$ cat src/rtl/pc_ras_unit_pkg.sv
// ============================================================================
// Module   : pc_pkg
// Purpose  : Shared constants, next-PC select codes and the alignment helper.
// Revision : 1.0 - initial release
// ============================================================================
`default_nettype none

package pc_pkg;

   localparam int PC_INC   = 4;
   localparam int PC_MAX_W = 64;

   localparam logic [2:0] SEL_EXC  = 3'd0;
   localparam logic [2:0] SEL_HOLD = 3'd1;
   localparam logic [2:0] SEL_RET  = 3'd2;
   localparam logic [2:0] SEL_JR   = 3'd3;
   localparam logic [2:0] SEL_JMP  = 3'd4;
   localparam logic [2:0] SEL_BR   = 3'd5;
   localparam logic [2:0] SEL_SEQ  = 3'd6;

   // Callers widen to PC_MAX_W and narrow the result back to their own width.
   function automatic logic [PC_MAX_W-1:0] align4(input logic [PC_MAX_W-1:0] a);
      return a & ~PC_MAX_W'(3);
   endfunction

endpackage

`default_nettype wire

$ cat src/rtl/pc_ras_unit_ras_stack.sv
// ============================================================================
// Module   : ras_stack
// Purpose  : Circular return-address stack; a full push drops the oldest entry.
// Revision : 1.0 - initial release
// ============================================================================
`default_nettype none

module ras_stack #(
   parameter int W         = 10,
   parameter int RAS_DEPTH = 4
) (
   input  logic         clk,
   input  logic         rst,
   input  logic         push,
   input  logic         pop,
   input  logic [W-1:0] push_data,
   output logic [W-1:0] top,
   output logic         empty,
   output logic         full,
   output logic         ovf_pulse,
   output logic         unf_pulse
);

   localparam int c_ptr_w = $clog2(RAS_DEPTH);
   localparam int c_cnt_w = c_ptr_w + 1;

   logic [W-1:0]       r_mem [RAS_DEPTH];
   logic [c_ptr_w-1:0] r_ptr;
   logic [c_cnt_w-1:0] r_cnt;
   logic [c_ptr_w-1:0] w_ptr_inc;
   logic               w_do_push;
   logic               w_do_repl;
   logic               w_do_pop;

   assign empty     = (r_cnt == '0);
   assign full      = (r_cnt == c_cnt_w'(RAS_DEPTH));
   assign top       = r_mem[r_ptr];
   assign w_ptr_inc = r_ptr + c_ptr_w'(1);

   // A pop against an empty stack degrades a replace into a plain push.
   assign w_do_push = push & (~pop | empty);
   assign w_do_repl = push & pop & ~empty;
   assign w_do_pop  = ~push & pop & ~empty;

   assign ovf_pulse = w_do_push & full;
   assign unf_pulse = pop & empty;

   always_ff @(posedge clk) begin
      if (rst) begin
         r_ptr <= '0;
         r_cnt <= '0;
      end else if (w_do_push) begin
         r_ptr <= w_ptr_inc;
         if (!full)
            r_cnt <= r_cnt + c_cnt_w'(1);
      end else if (w_do_pop) begin
         r_ptr <= r_ptr - c_ptr_w'(1);
         r_cnt <= r_cnt - c_cnt_w'(1);
      end
   end

   always_ff @(posedge clk) begin
      if (!rst) begin
         if (w_do_push)
            r_mem[w_ptr_inc] <= push_data;
         else if (w_do_repl)
            r_mem[r_ptr] <= push_data;
      end
   end

endmodule

`default_nettype wire

$ cat src/rtl/pc_ras_unit.sv
// ============================================================================
// Module   : pc_ras_unit
// Purpose  : Fetch-stage next-PC generator with exception vector and RAS.
// Revision : 1.0 - initial release
// ============================================================================
`default_nettype none

module pc_ras_unit
   import pc_pkg::*;
#(
   parameter int           W         = 10,
   parameter int           RAS_DEPTH = 4,
   parameter logic [W-1:0] EXC_VEC   = W'(10'h3F0)
) (
   input  logic         clk,
   input  logic         rst,
   input  logic [W-1:0] init_pc,
   input  logic         stall,
   input  logic         exc,
   input  logic         branch,
   input  logic         branch_ne,
   input  logic         zero,
   input  logic [W-1:0] offset,
   input  logic         jump,
   input  logic         jal,
   input  logic [W-1:0] j_address,
   input  logic         jr,
   input  logic         ret,
   input  logic [W-1:0] reg_target,
   output logic [W-1:0] pc,
   output logic [W-1:0] pc_plus4,
   output logic [W-1:0] epc,
   output logic         ras_empty,
   output logic         ras_full,
   output logic         ras_overflow,
   output logic         ras_underflow
);

   localparam logic [W-1:0] c_exc_vec = W'(align4(PC_MAX_W'(EXC_VEC)));

   logic [W-1:0] r_pc;
   logic [W-1:0] r_epc;
   logic         r_ovf;
   logic         r_unf;
   logic [W-1:0] w_pc_plus4;
   logic [W-1:0] w_pc_next;
   logic [2:0]   w_sel;
   logic         w_taken;
   logic         w_ras_act;
   logic         w_push;
   logic         w_pop;
   logic [W-1:0] w_ras_top;
   logic         w_ras_empty;
   logic         w_ras_full;
   logic         w_ovf_pulse;
   logic         w_unf_pulse;

   assign w_pc_plus4 = r_pc + W'(PC_INC);
   assign w_taken    = branch & (zero ^ branch_ne);

   always_comb begin
      w_sel = SEL_SEQ;
      if (exc)               w_sel = SEL_EXC;
      else if (stall)        w_sel = SEL_HOLD;
      else if (ret)          w_sel = SEL_RET;
      else if (jr)           w_sel = SEL_JR;
      else if (jal || jump)  w_sel = SEL_JMP;
      else if (w_taken)      w_sel = SEL_BR;
   end

   always_comb begin
      w_pc_next = w_pc_plus4;
      case (w_sel)
         SEL_EXC:  w_pc_next = c_exc_vec;
         SEL_HOLD: w_pc_next = r_pc;
         SEL_RET:  w_pc_next = w_ras_empty ? W'(align4(PC_MAX_W'(reg_target)))
                                           : W'(align4(PC_MAX_W'(w_ras_top)));
         SEL_JR:   w_pc_next = W'(align4(PC_MAX_W'(reg_target)));
         SEL_JMP:  w_pc_next = W'(align4(PC_MAX_W'(j_address)));
         SEL_BR:   w_pc_next = w_pc_plus4 + offset;
         default:  w_pc_next = w_pc_plus4;
      endcase
   end

   // jal pushes when it wins the mux or rides along with a ret (replace).
   assign w_ras_act = (w_sel != SEL_EXC) && (w_sel != SEL_HOLD);
   assign w_push    = w_ras_act & jal & (ret | ~jr);
   assign w_pop     = w_ras_act & ret;

   ras_stack #(
      .W         (W),
      .RAS_DEPTH (RAS_DEPTH)
   ) u_ras (
      .clk       (clk),
      .rst       (rst),
      .push      (w_push),
      .pop       (w_pop),
      .push_data (w_pc_plus4),
      .top       (w_ras_top),
      .empty     (w_ras_empty),
      .full      (w_ras_full),
      .ovf_pulse (w_ovf_pulse),
      .unf_pulse (w_unf_pulse)
   );

   always_ff @(posedge clk) begin
      if (rst) begin
         r_pc  <= init_pc;
         r_epc <= '0;
         r_ovf <= 1'b0;
         r_unf <= 1'b0;
      end else begin
         r_pc <= w_pc_next;
         if (w_sel == SEL_EXC)
            r_epc <= r_pc;
         if (w_ovf_pulse)
            r_ovf <= 1'b1;
         if (w_unf_pulse)
            r_unf <= 1'b1;
      end
   end

   assign pc            = r_pc;
   assign pc_plus4      = w_pc_plus4;
   assign epc           = r_epc;
   assign ras_empty     = w_ras_empty;
   assign ras_full      = w_ras_full;
   assign ras_overflow  = r_ovf;
   assign ras_underflow = r_unf;

endmodule

`default_nettype wire
$ cat config.mk
export PLATFORM = ihp-sg13g2
export DESIGN_NAME = pc_ras_unit
export DESIGN_NICKNAME = d
export VERILOG_FILES = /design/src/rtl/pc_ras_unit_pkg.sv /design/src/rtl/pc_ras_unit_ras_stack.sv /design/src/rtl/pc_ras_unit.sv
export SDC_FILE = /design/constraint.sdc
export NUM_CORES = 1
export LEC_CHECK = 0
export BUFFER_PORTS_ARGS = -buffer_cell sg13g2_buf_4
export CAP_MARGIN = 10
export CORE_MARGIN = 22
export CORE_UTILIZATION = 40
export DETAILED_ROUTE_END_ITERATION = 16
export GPL_TIMING_DRIVEN = 0
export SETUP_SLACK_MARGIN = 0.3
export SLEW_MARGIN = 15
export SYNTH_ARGS = -nofsm -noshare
export SYNTH_HDL_FRONTEND = slang
export SYNTH_SLANG_ARGS = --single-unit
$ cat constraint.sdc
create_clock -name clk -period 4.7 [get_ports clk]
set_clock_uncertainty 0.2 [all_clocks]
set_input_delay 0 -clock clk [delete_from_list [all_inputs] [get_ports clk]]
set_output_delay 0 -clock clk [all_outputs]
set_load 0.05 [all_outputs]
* After elaboration in Yosys (flattened, before gate mapping)
Memories as Yosys holds them, arrays and structs flattened. A register that Yosys moved wholly into a read port is not among the register bits.
Index checks and enable logic that the tools add are counted.
** Operators by class
- Add/subtract/negate cells :: 6
- Equality and inequality tests :: 9
- Multiplexer cells :: 26
- Bitwise logic cells :: 18
- Reduce and logical (&&, ||, !) cells :: 8
** Operators with widths (count)
- 10-bit one-hot mux with 6 select lines :: 1
- 10-bit 2-to-1 mux :: 3
- 3-bit 2-to-1 mux :: 7
- 2-bit 2-to-1 mux :: 7
- 1-bit AND :: 11
- 10-bit adder :: 1
- 10-bit by 3-bit adder with 10-bit output, second input constant :: 1
- 10-bit OR reduction :: 1
- 3-bit == test, second input constant :: 3
- 1-bit 2-to-1 mux :: 8
- 3-bit by 2-bit == test with 1-bit output, second input constant :: 2
- 3-bit logical NOT :: 2
- 2-bit != test, second input constant :: 2
- 1-bit inverter :: 4
- 3-bit by 1-bit adder with 3-bit output, second input constant :: 1
- 3-bit by 1-bit == test with 1-bit output, second input constant :: 1
- 3-bit by 1-bit != test with 1-bit output, second input constant :: 1
- 3-bit nonzero test :: 1
- 3-bit by 1-bit subtractor with 3-bit output, second input constant :: 1
- 2-bit by 1-bit adder with 2-bit output, second input constant :: 1
- 1-bit bitwise OR :: 2
- 2-bit AND reduction :: 1
- 2-bit nonzero test :: 1
- 2-bit by 1-bit subtractor with 2-bit output, second input constant :: 1
- 3 further kinds :: 3
** Storage, ports and cells
- Bits in registers :: 27
- RAM bits :: 40
- Logic and storage cells :: 74
- Memories kept :: 1
** Memory list
- u_ras.r_mem :: depth 4, bits a word 10, rd ports 1, clocked after Yosys merged registers in 1, wr ports 1, RTL line pc_ras_unit_ras_stack.sv:27 : logic [W-1:0] r_mem [RAS_DEPTH];

* Logic depth before layout (Yosys ltp)
Gate-level depths: netlist (run 1).
- Depth in word-level cells :: 20
- Mapped depth :: 11
- Mapped depth without buffers :: 8

* Cells and area by module
A second synthesis (run 1) with hierarchy kept.
** Unflattened totals
- Cells, all modules :: 607
- Area, all modules :: 8852.0 sq um
** Modules (own cells, without submodules)
- ras_stack :: times used 1, cells each 305, area an instance 5113.0 sq um, sequential area each 2302.5 sq um
- pc_ras_unit :: times used 1, cells each 302, area an instance 3739.1 sq um, sequential area each 1077.8 sq um

* Least setup slack after synthesis (run 1)
Ideal clock, no wire load.
- Kind :: register to register
- Start :: register r_pc[5], in the netlist pc[5]
- End :: register r_pc[8], in the netlist pc[8]
- Setup time :: 0.123 ns
- Data arrival time :: 1.983 ns
- Data required time :: 4.377 ns
- Slack :: 2.394 ns
- Cell stages (with the launch flop) :: 11
- Clock period less this slack :: 2.306 ns
- Path through :: dfrbpq_1 -> buf_8 -> and4_1 -> buf_8 -> nand3_1 -> xnor2_1 -> xor2_1 -> nor2_1 -> and2_1 -> a221oi_1 -> nand2b_1
** Between the ends
- Longest elaborated chain between the ends :: 4
** RTL lines
- start, declared :: RTL line pc_ras_unit.sv:41 : logic [W-1:0] r_pc;
- start signal, assigned :: RTL line pc_ras_unit.sv:108 : r_pc <= init_pc;
- start signal, assigned :: RTL line pc_ras_unit.sv:113 : r_pc <= w_pc_next;
- 10-bit by 3-bit adder with 10-bit output * :: RTL line pc_ras_unit.sv:58 : assign w_pc_plus4 = r_pc + W'(PC_INC);
- named net pc_plus4[8] :: RTL line pc_ras_unit.sv:31 : output logic [W-1:0] pc_plus4,
- 10-bit adder :: RTL line pc_ras_unit.sv:80 : SEL_BR: w_pc_next = w_pc_plus4 + offset;
- 10-bit one-hot mux with 6 select lines * :: RTL line pc_ras_unit.sv:73 : case (w_sel)
- 10-bit 2-to-1 mux * :: RTL line pc_ras_unit.sv:107 : if (rst) begin
The timed path passes the listed nets; every way through them passes the cells marked *.
A chain may end at the register's enable or synchronous reset.

* Worst setup path in the final report (run 1)
- Start :: register r_pc[2], in the netlist pc[2]
- End :: register r_pc[8], in the netlist pc[8]
** Between the ends
- Longest elaborated chain between the ends :: 4
** RTL lines (RTL line)
- 10-bit by 3-bit adder with 10-bit output * :: pc_ras_unit.sv:58
- 10-bit adder :: pc_ras_unit.sv:80
- 10-bit one-hot mux with 6 select lines * :: pc_ras_unit.sv:73
- 10-bit 2-to-1 mux * :: pc_ras_unit.sv:107
Mark *: on every way between the ends. The rest lies on a longest branch, timed or not.

==> summary.txt, run 1 <==
outcome - complete, but fails checks
failing checks - max-fanout violations
setup_tns - 0 ns
Compound-Gate Fraction of Synth Area - 15.8%
crit path from - pc[2]
die area - 33000 sq um
post-synthesis cell type count - 35
register area share after synthesis - 39.4%
XOR/XNOR Fraction of Synth Area - 4.78%
Metal2 usage - 20.8%
PwrDens - 152 nW/um^2
Peak VDD IR - 2.01 mV
Reg2Reg Launch Point - pc[2]
crit-path max FO - 8
Post-Syn Area per Cell - 16.0 sq um
largest net degree at the start of global routing - 17
# port buffers - 73
worst-skew pair later-pin latency - 0.33 ns
drt drc - 0
via-per-instance ratio - 6.05
DRT Wirelength - 18900 microns
simple-gate share of the synthesized area - 19.5%
max_cap viols - 0
initial antenna violation count - 0
n_diodes - 0
core area - 18700 sq um
cts bufs inserted - 17
DP Wirelength - 14800 microns
Metal3 Use GR - 11.3%
#FFs+latches synth - 61
sequential cell area - 2990 sq um
CP Launch Type - flip-flop
Post-Syn Area - 7590 sq um
Slew Viols, Final - 0
Top Ports - 85
Well Taps - 0
CTS Root Cell - buf_4
Hold Buf Count CTS - 30
placer congestion estimate - 0.520
total clock sinks - 61
Yosys warning total - 1
RSZ-0062 raised after global routing - false
Crit Path Category - flip-flop to flip-flop
Global Route Usage Sum - 7.84%
minimum clock period - 3.00 ns
post-synthesis mux area share - 12.4%
Area Growth Syn to Fin - 33.5%
relative slew slack - 79.2%
worst endpoint required time - 4.71 ns
max-fanout violation count - 1
Reg2Reg Depth - 13
Layout Cells excl Fill - 676
routed len/inst - 27.9 microns
total number of vias - 4092
Post-CTS Setup Repair Bufs - 0
Final Net Count - 726
Critical Path End - pc[8]
period utilisation layout - 63.8%
# fillers - 1074
Worst Tran Pin Value - 0.523 ns
initial core utilization - 40.6%
CTS tree - built
total gr overflow - 0
clk slew on worst S/H paths - 0.03 ns
WP data arrival - 3.01 ns
R2R Setup Slk - 1.70 ns
Multi-input gate area - 3990 sq um
Pleak - 598 nW
iteration count of the initial detailed-routing pass - 5
clock buffer depth - 2
Worst R2R End - pc[8]
Setup crit end kind - flip-flop
first-pass GRT wire length - 29300 microns
number of global-route vias before repair - 4172
post-CTS resize count - 0
row cnt - 36
Post-Synthesis Cells - 473
die extent in x - 182 microns
Pwr Total - 1.54 mW
die height - 182 microns
GR peak layer - Metal2
Hold Path Class - flip-flop to flip-flop
Final Hold Viols - 0
top achievable clock speed - 333 MHz
main combinational cell family by area after synthesis - simple AND/OR/NAND/NOR gates
GR Layer Usage Metal4 - 0.368%
setup violators final - 0
H-tree depth - 4
Cells after DPL - 626
drt initial violations - 262
Final ANT Viol Nets - 0
share of cells above drive strength 1 - 16.6%
Yosys cell counts (all sizes together):
master	n	area (sq um)
nor4	4	54.4
or2	8	74.4
o21ai	34	308
a21o	13	165
nand3b	5	63.5
nor2	41	305
mux2	35	635
inv	22	120
nor3	11	107
nand2b	14	127
or4	1	14.5
a221oi	20	290
a22oi	11	119
xor2	9	131
a21oi	35	318
xnor2	16	232
nand4	7	76.2
nand3	18	163
dfrbpq	61	2990
buf	40	484
or3	1	14.5
and2	11	99.8
tiehi	1	7.26
nand2	36	261
mux4	8	305
and3	3	38.1
nor2b	6	54.4
and4	2	29.0
state kept, by name, summed over array words and instances (netlist names), named ones only:
| signal | cells |
|---|---|
| u_ras.r_mem | 32 |
| epc | 10 |
| pc | 10 |
| u_ras.r_cnt | 3 |
| u_ras.r_ptr | 2 |
| ras_overflow | 1 |
| ras_underflow | 1 |
area by class of cell:
class / count / share of cell area [%]
buffer: 40 / 4.78
clock buffer: 17 / 3.87
clock inverter: 3 / 0.161
inverter: 22 / 1.18
multi-input combinational: 349 / 39.4
sequential: 61 / 29.5
tie: 61 / 4.37
timing repair buffer: 123 / 16.7
worst min-delay path by stage:
stage | from | to | depth (start not counted)
after CTS | reg_target[7] | pc[7] | 4
final | ras_overflow | ras_overflow | 2
after global routing | reg_target[7] | pc[7] | 4
after floorplan | init_pc[1] | pc[1] | 2
after global placement | init_pc[1] | pc[1] | 3
after detailed placement | init_pc[1] | pc[1] | 3
layer usage:
metal | routed length (microns) | vias to the layer above
Metal4 | 852 | 4
Metal1 | - | 2068
Metal2 | 10300 | 1897
Metal3 | 7750 | 123
Metal5 | 12 | -
stage by stage:
stage / cell area [sq um] / hold WS [ns] / util (%) / setup WS [ns]
3_3_place_gp: 9080 / -0.0324 / 48.6 / 2.74
4_1_cts: 10100 / 0.0772 / 54.2 / 1.68
6_report: 10100 / 0.0882 / 54.2 / 1.70
3_5_place_dp: 9230 / -0.0179 / 49.4 / 2.41
2_1_floorplan: 8020 / -0.101 / - / 2.39
5_1_grt: 10100 / 0.0948 / 54.2 / 1.50
layout by cell type (no fill, tap or decap), types with 3 or more instances in the layout:
| cell | instances |
|---|---|
| xor2_1 | 9 |
| buf_4 | 75 |
| nor3_1 | 10 |
| and3_1 | 3 |
| nor2b_1 | 6 |
| dfrbpq_1 | 61 |
| buf_2 | 4 |
| mux2_1 | 35 |
| nand3b_1 | 5 |
| a22oi_1 | 11 |
| dlygate4sd3_1 | 30 |
| nand2b_1 | 14 |
| inv_1 | 25 |
| tiehi | 61 |
| a21oi_1 | 35 |
| a221oi_1 | 20 |
| nand4_1 | 7 |
| nor4_1 | 3 |
| a21o_1 | 13 |
| buf_1 | 44 |
| o21ai_1 | 34 |
| nand3_1 | 18 |
| nor2_1 | 39 |
| nand2_1 | 36 |
| and2_1 | 11 |
| mux4_1 | 8 |
| xnor2_1 | 16 |
| buf_8 | 27 |
| or2_1 | 7 |
worst max-delay path, cell delays in order (launching register included):
cell           delay (ns)
dfrbpq_1             0.22
buf_8                0.09
buf_1                0.17
buf_8                0.12
buf_1                0.19
nand2_1              0.24
xnor2_1              0.31
and2_1               0.15
a221oi_1             0.19
nand3_1              0.11
dlygate4sd3_1        0.39
nor2_1               0.06
nand2b_1             0.08
dlygate4sd3_1        0.36
kinds of logic (layout without fill, tap and decap cells):
| kind of cell | Yosys count | after routing |
|---|---|---|
| AOI/OAI and AO/OA | 113 | 113 |
| and+or+nand+nor | 168 | 168 |
| xor gates and xnor gates | 25 | 25 |
| other | 1 | 61 |
| DFF | 61 | 61 |
| muxes | 43 | 43 |
| buffers and inverters | 62 | 205 |
report_power, final:
group,total (mW),switching (mW),internal [mW]
logic,0.331,0.180,0.152
clock network,0.419,0.160,0.258
registers,0.791,0.0210,0.770
Power figures use the tool's default switching activity.
==> run 2, diff against run 1 <==
==> constraint.sdc (replaced) <==
create_clock -name clk -period 2.54 [get_ports clk]
set_clock_uncertainty 0.2 [all_clocks]
set_input_delay 0 -clock clk [delete_from_list [all_inputs] [get_ports clk]]
set_output_delay 0 -clock clk [all_outputs]
set_load 0.05 [all_outputs]
==> summary.txt, run 2 (synthesis results as in run 1) <==
outcome - complete, but fails checks
failing checks - max-fanout violations
# port buffers - 73
max-fanout violation count - 1
total clock sinks - 61
max_cap viols - 0
RSZ-0062 raised after global routing - false
number of global-route vias before repair - 4146
Pleak - 574 nW
Peak VDD IR - 4.46 mV
wire length on Metal3 - 7810 microns
Metal2 Wirelength - 10600 microns
crit-path max FO - 8
Crit Path Category - flip-flop to flip-flop
Core Util, Final - 57.0%
cts bufs inserted - 17
dpl cell area - 9230 sq um
iteration count of the initial detailed-routing pass - 4
Sequential Power Share - 49.6%
via-per-instance ratio - 5.81
DP Wirelength - 14700 microns
max FFs per register - 32
Pwr Total - 2.96 mW
Area Growth Syn to Fin - 40.4%
initial antenna violation count - 0
WP data arrival - 2.15 ns
n_diodes - 0
most frequent cells in the layout - buf_4 (75), buf_1 (70), tiehi (61)
Clock power frac - 28.4%
total number of vias - 4204
row cnt - 36
worst endpoint required time - 2.56 ns
Sw Ratio - 23.4%
period utilisation layout - 84.1%
routed length on Metal4 - 854 microns
clk slew on worst S/H paths - 0.03 ns
drt initial violations - 223
Net Switching - 0.692 mW
Final Net Count - 761
CTS tree - built
Well Taps - 0
minimum clock period - 2.14 ns
Setup crit end kind - flip-flop
total gr overflow - 0
Global Route Usage Sum - 7.89%
leading cell type in the layout, fill and taps excluded - buf_4
P_int - 2.26 mW
first-pass GRT wire length - 29100 microns
Worst Tran Pin Value - 0.575 ns
relative slew slack - 77.1%
Final ANT Viol Nets - 0
H-tree depth - 4
DRT Wirelength - 19300 microns
routed len/inst - 26.7 microns
post-route cell area - 10700 sq um
PwrDens - 277 nW/um^2
share of cells above drive strength 1 - 17.4%
largest net degree at the start of global routing - 17
Top Ports - 85
Slew Viols, Final - 0
CTS Root Cell - buf_4
core area - 18700 sq um
clock buffer depth - 2
die area - 33000 sq um
initial core utilization - 40.6%
drt drc - 0
top achievable clock speed - 468 MHz
worst-skew pair later-pin latency - 0.34 ns
die extent in x - 182 microns
setup violators final - 0
die height - 182 microns
CP Launch Type - flip-flop
Combinational Power Share - 22.0%
setup_tns - 0 ns
placer congestion estimate - 0.534
Top reg by flops - u_ras.r_mem
Hold Path Class - input port to flip-flop
Final Hold Viols - 0
run 2: cell count changes in the layout (fill, tap and decap cells not counted):
cell / before / now
dfrbpq_2: 0 / 4
nor4_1: 3 / 1
dfrbpq_1: 61 / 57
buf_8: 27 / 28
buf_2: 4 / 10
buf_1: 44 / 70
nand2_1: 36 / 35
nor4_2: 1 / 3
nand2_2: 0 / 1
dlygate4sd3_1: 30 / 44
run 2: power by group through the flow:
stage	clock (mW)	sequential, mW	combinational [mW]
2_1_floorplan	0	1.51	0.342
5_1_grt	0.901	1.47	0.699
3_3_place_gp	0	1.48	0.553
4_1_cts	0.853	1.47	0.625
3_5_place_dp	0	1.48	0.573
6_report	0.840	1.47	0.649
run 2: path summary, 6_finish.rpt:
| check | startpoint | to | slack [ns] | cells past startpoint |
|---|---|---|---|---|
| worst max register to register | u_ras.r_cnt[0] | pc[3] | 0.40 | 11 |
| worst min-delay path | branch_ne | pc[7] | 0.08 | 6 |
| worst min register to register | ras_overflow | ras_overflow | 0.08 | 2 |
| worst max-delay path | u_ras.r_cnt[0] | pc[3] | 0.40 | 11 |
run 2: area by class of cell:
cell class                 count  area [sq um]
buffer                        40           484
fill                        1033          8030
clock inverter                 3          16.3
clock buffer                  29           479
multi-input combinational    349          4010
inverter                      22           120
timing repair buffer         158          2100
tie                           61           443
sequential                    61          3000
run 2: per-stage QoR:
step                setup WS (ns)  hold WS, ns  std cells
detailed placement          0.293      -0.0255        626
floorplan                   0.306       -0.101        533
global route                0.311       0.0892        723
finish                      0.404       0.0790        723
global placement            0.574      -0.0328        606
CTS                         0.328       0.0375        704
run 2: worst max-delay path, cell delays in order (launching register included):
cell	delay, ns
dfrbpq_1	0.17
buf_1	0.13
nor3_2	0.16
nor3_1	0.11
buf_1	0.13
buf_1	0.18
a221oi_1	0.18
nand2_1	0.09
dlygate4sd3_1	0.39
a221oi_1	0.09
a21oi_1	0.06
mux2_1	0.14
run 2: routing by layer:
| metal | global-route usage, % | vias up | part of all wire [%] |
|---|---|---|---|
| Metal1 | - | 2148 | - |
| Metal2 | 21.0 | 1910 | 55 |
| Metal4 | 0.436 | 4 | 4.4 |
| Metal3 | 11.3 | 142 | 41 |
| Metal5 | 0 | - | 0.15 |
run 2: what timing repair did:
item,CTS,global route
pin swaps,1,9
setup endpoints to repair,1,6
endpoints found under the hold margin,36,0
gates resized for setup,0,7
setup buffers,2,19
hold buffers,44,0
==> run 3, diff against run 2 <==
==> constraint.sdc (replaced) <==
create_clock -name clk -period 2 [get_ports clk]
set_clock_uncertainty 0.2 [all_clocks]
set_input_delay 0 -clock clk [delete_from_list [all_inputs] [get_ports clk]]
set_output_delay 0 -clock clk [all_outputs]
set_load 0.05 [all_outputs]
==> summary.txt, run 3 (synthesis results as in run 1) <==
Worst Tran Pin Value - 0.362 ns
RSZ-0062 raised after global routing - true
total number of vias - 4383
die height - 182 microns
Metal2 usage - 21.8%
minimum clock period - 1.90 ns
crit-path max FO - 8
Global Route Usage Sum - 8.11%
via-per-instance ratio - 5.71
cts bufs inserted - 17
DP Wirelength - 14400 microns
worst-skew pair later-pin latency - 0.33 ns
CP max-delay cell - a221oi_1
period utilisation layout - 95.0%
drt drc - 0
GR Layer Usage Metal4 - 0.354%
Layout Cells excl Fill - 768
first-pass GRT wire length - 30100 microns
clk slew on worst S/H paths - 0.03 ns
final worst setup slack - 0.0999 ns
leading cell type in the layout, fill and taps excluded - buf_1
Crit Path Category - flip-flop to flip-flop
Area Growth Syn to Fin - 48.9%
# port buffers - 73
core area - 18700 sq um
CTS tree - built
Pleak - 546 nW
Final Net Count - 806
Metal3 Use GR - 11.6%
dpl cell area - 9240 sq um
outcome - complete, but fails checks
Core Util, Final - 60.5%
H-tree depth - 4
R2R Setup Slk - 0.1 ns
drt initial violations - 238
most frequent cells in the layout - buf_1 (79), buf_4 (78), tiehi (61)
slowest stage delay, CP - 0.23 ns
post-route cell area - 11300 sq um
Peak VDD IR - 5.45 mV
max-fanout violation count - 1
top achievable clock speed - 526 MHz
die extent in x - 182 microns
WP data arrival - 1.90 ns
critical path cell sequence - buf_8 > a22oi_1 > buf_4 > buf_8 > o21ai_1 > nand4_1 > o21ai_1 > buf_2 > nand4_1 > a221oi_1 > a21o_1 > nand3_1
iteration count of the initial detailed-routing pass - 4
n_diodes - 0
number of global-route vias before repair - 4348
Top Ports - 85
placer congestion estimate - 0.524
worst endpoint required time - 2.00 ns
max_cap viols - 0
row cnt - 36
routed len/inst - 25.9 microns
die area - 33000 sq um
final hold slack - 0.0131 ns
CP Launch Type - flip-flop
Hold Path Class - input port to flip-flop
PwrDens - 341 nW/um^2
relative slew slack - 85.6%
setup_tns - 0 ns
Well Taps - 0
GR peak layer - Metal2
failing checks - max-fanout violations
largest net degree at the start of global routing - 17
max FFs per register - 32
Final Hold Viols - 0
Final ANT Viol Nets - 0
clock buffer depth - 2
total clock sinks - 61
Place WS - -0.126 ns
total gr overflow - 0
Top reg by flops - u_ras.r_mem
DRT Wirelength - 19900 microns
share of cells above drive strength 1 - 22.3%
Setup crit end kind - flip-flop
Slew Viols, Final - 0
Cells after DPL - 626
CTS Root Cell - buf_4
setup violators final - 0
# fillers - 990
initial antenna violation count - 0
initial core utilization - 40.6%
Pwr Total - 3.85 mW
run 3: cell count changes in the layout (fill, tap and decap cells not counted), sizes merged:
cell	previous run	this run
buf	183	221
dlygate4sd3	44	50
dlygate4sd2	0	1
run 3: critical path: cells and delay by family, from the launching register on:
| kind | cells | cell delay [ns] |
|---|---|---|
| AOI/OAI and AO/OA | 5 | 0.67 |
| and+or+nand+nor | 3 | 0.36 |
| buffers and inverters | 4 | 0.36 |
| DFF | 1 | 0.19 |
run 3: power breakdown:
group          switching [mW]  internal (mW)
Clock                   0.389          0.674
Sequential             0.0470           1.81
Combinational           0.469          0.456
run 3: path summary, 6_finish.rpt:
kind                startpoint      endpoint  cells after the start
setup / recovery         pc[1]         pc[9]                     12
hold / removal             exc         pc[7]                      6
setup reg to reg         pc[1]         pc[9]                     12
hold reg to reg   ras_overflow  ras_overflow                      2
run 3: layout make-up:
| class | instances | area, sq um | area share (%) |
|---|---|---|---|
| Buffer | 40 | 533 | 4.72 |
| Clock buffer | 29 | 479 | 4.24 |
| Tie cell | 61 | 443 | 3.92 |
| Inverter | 22 | 122 | 1.08 |
| Timing Repair Buffer | 203 | 2630 | 23.3 |
| Sequential cell | 61 | 3000 | 26.5 |
| Multi-Input combinational cell | 349 | 4080 | 36.1 |
| Clock inverter | 3 | 16.3 | 0.145 |
run 3: layer usage:
| metal | up-vias | routed length, microns |
|---|---|---|
| Metal1 | 2242 | - |
| Metal2 | 1968 | 10600 |
| Metal3 | 173 | 7950 |
| Metal4 | 0 | 1310 |
| Metal5 | - | 0 |
run 3: timing repair:
action,4_1_cts,5_1_grt
pin swaps,33,25
setup endpoints to repair,36,37
resized for setup,35,23
hold buffers,50,1
endpoints found under the hold margin,41,1
setup buffers,40,19
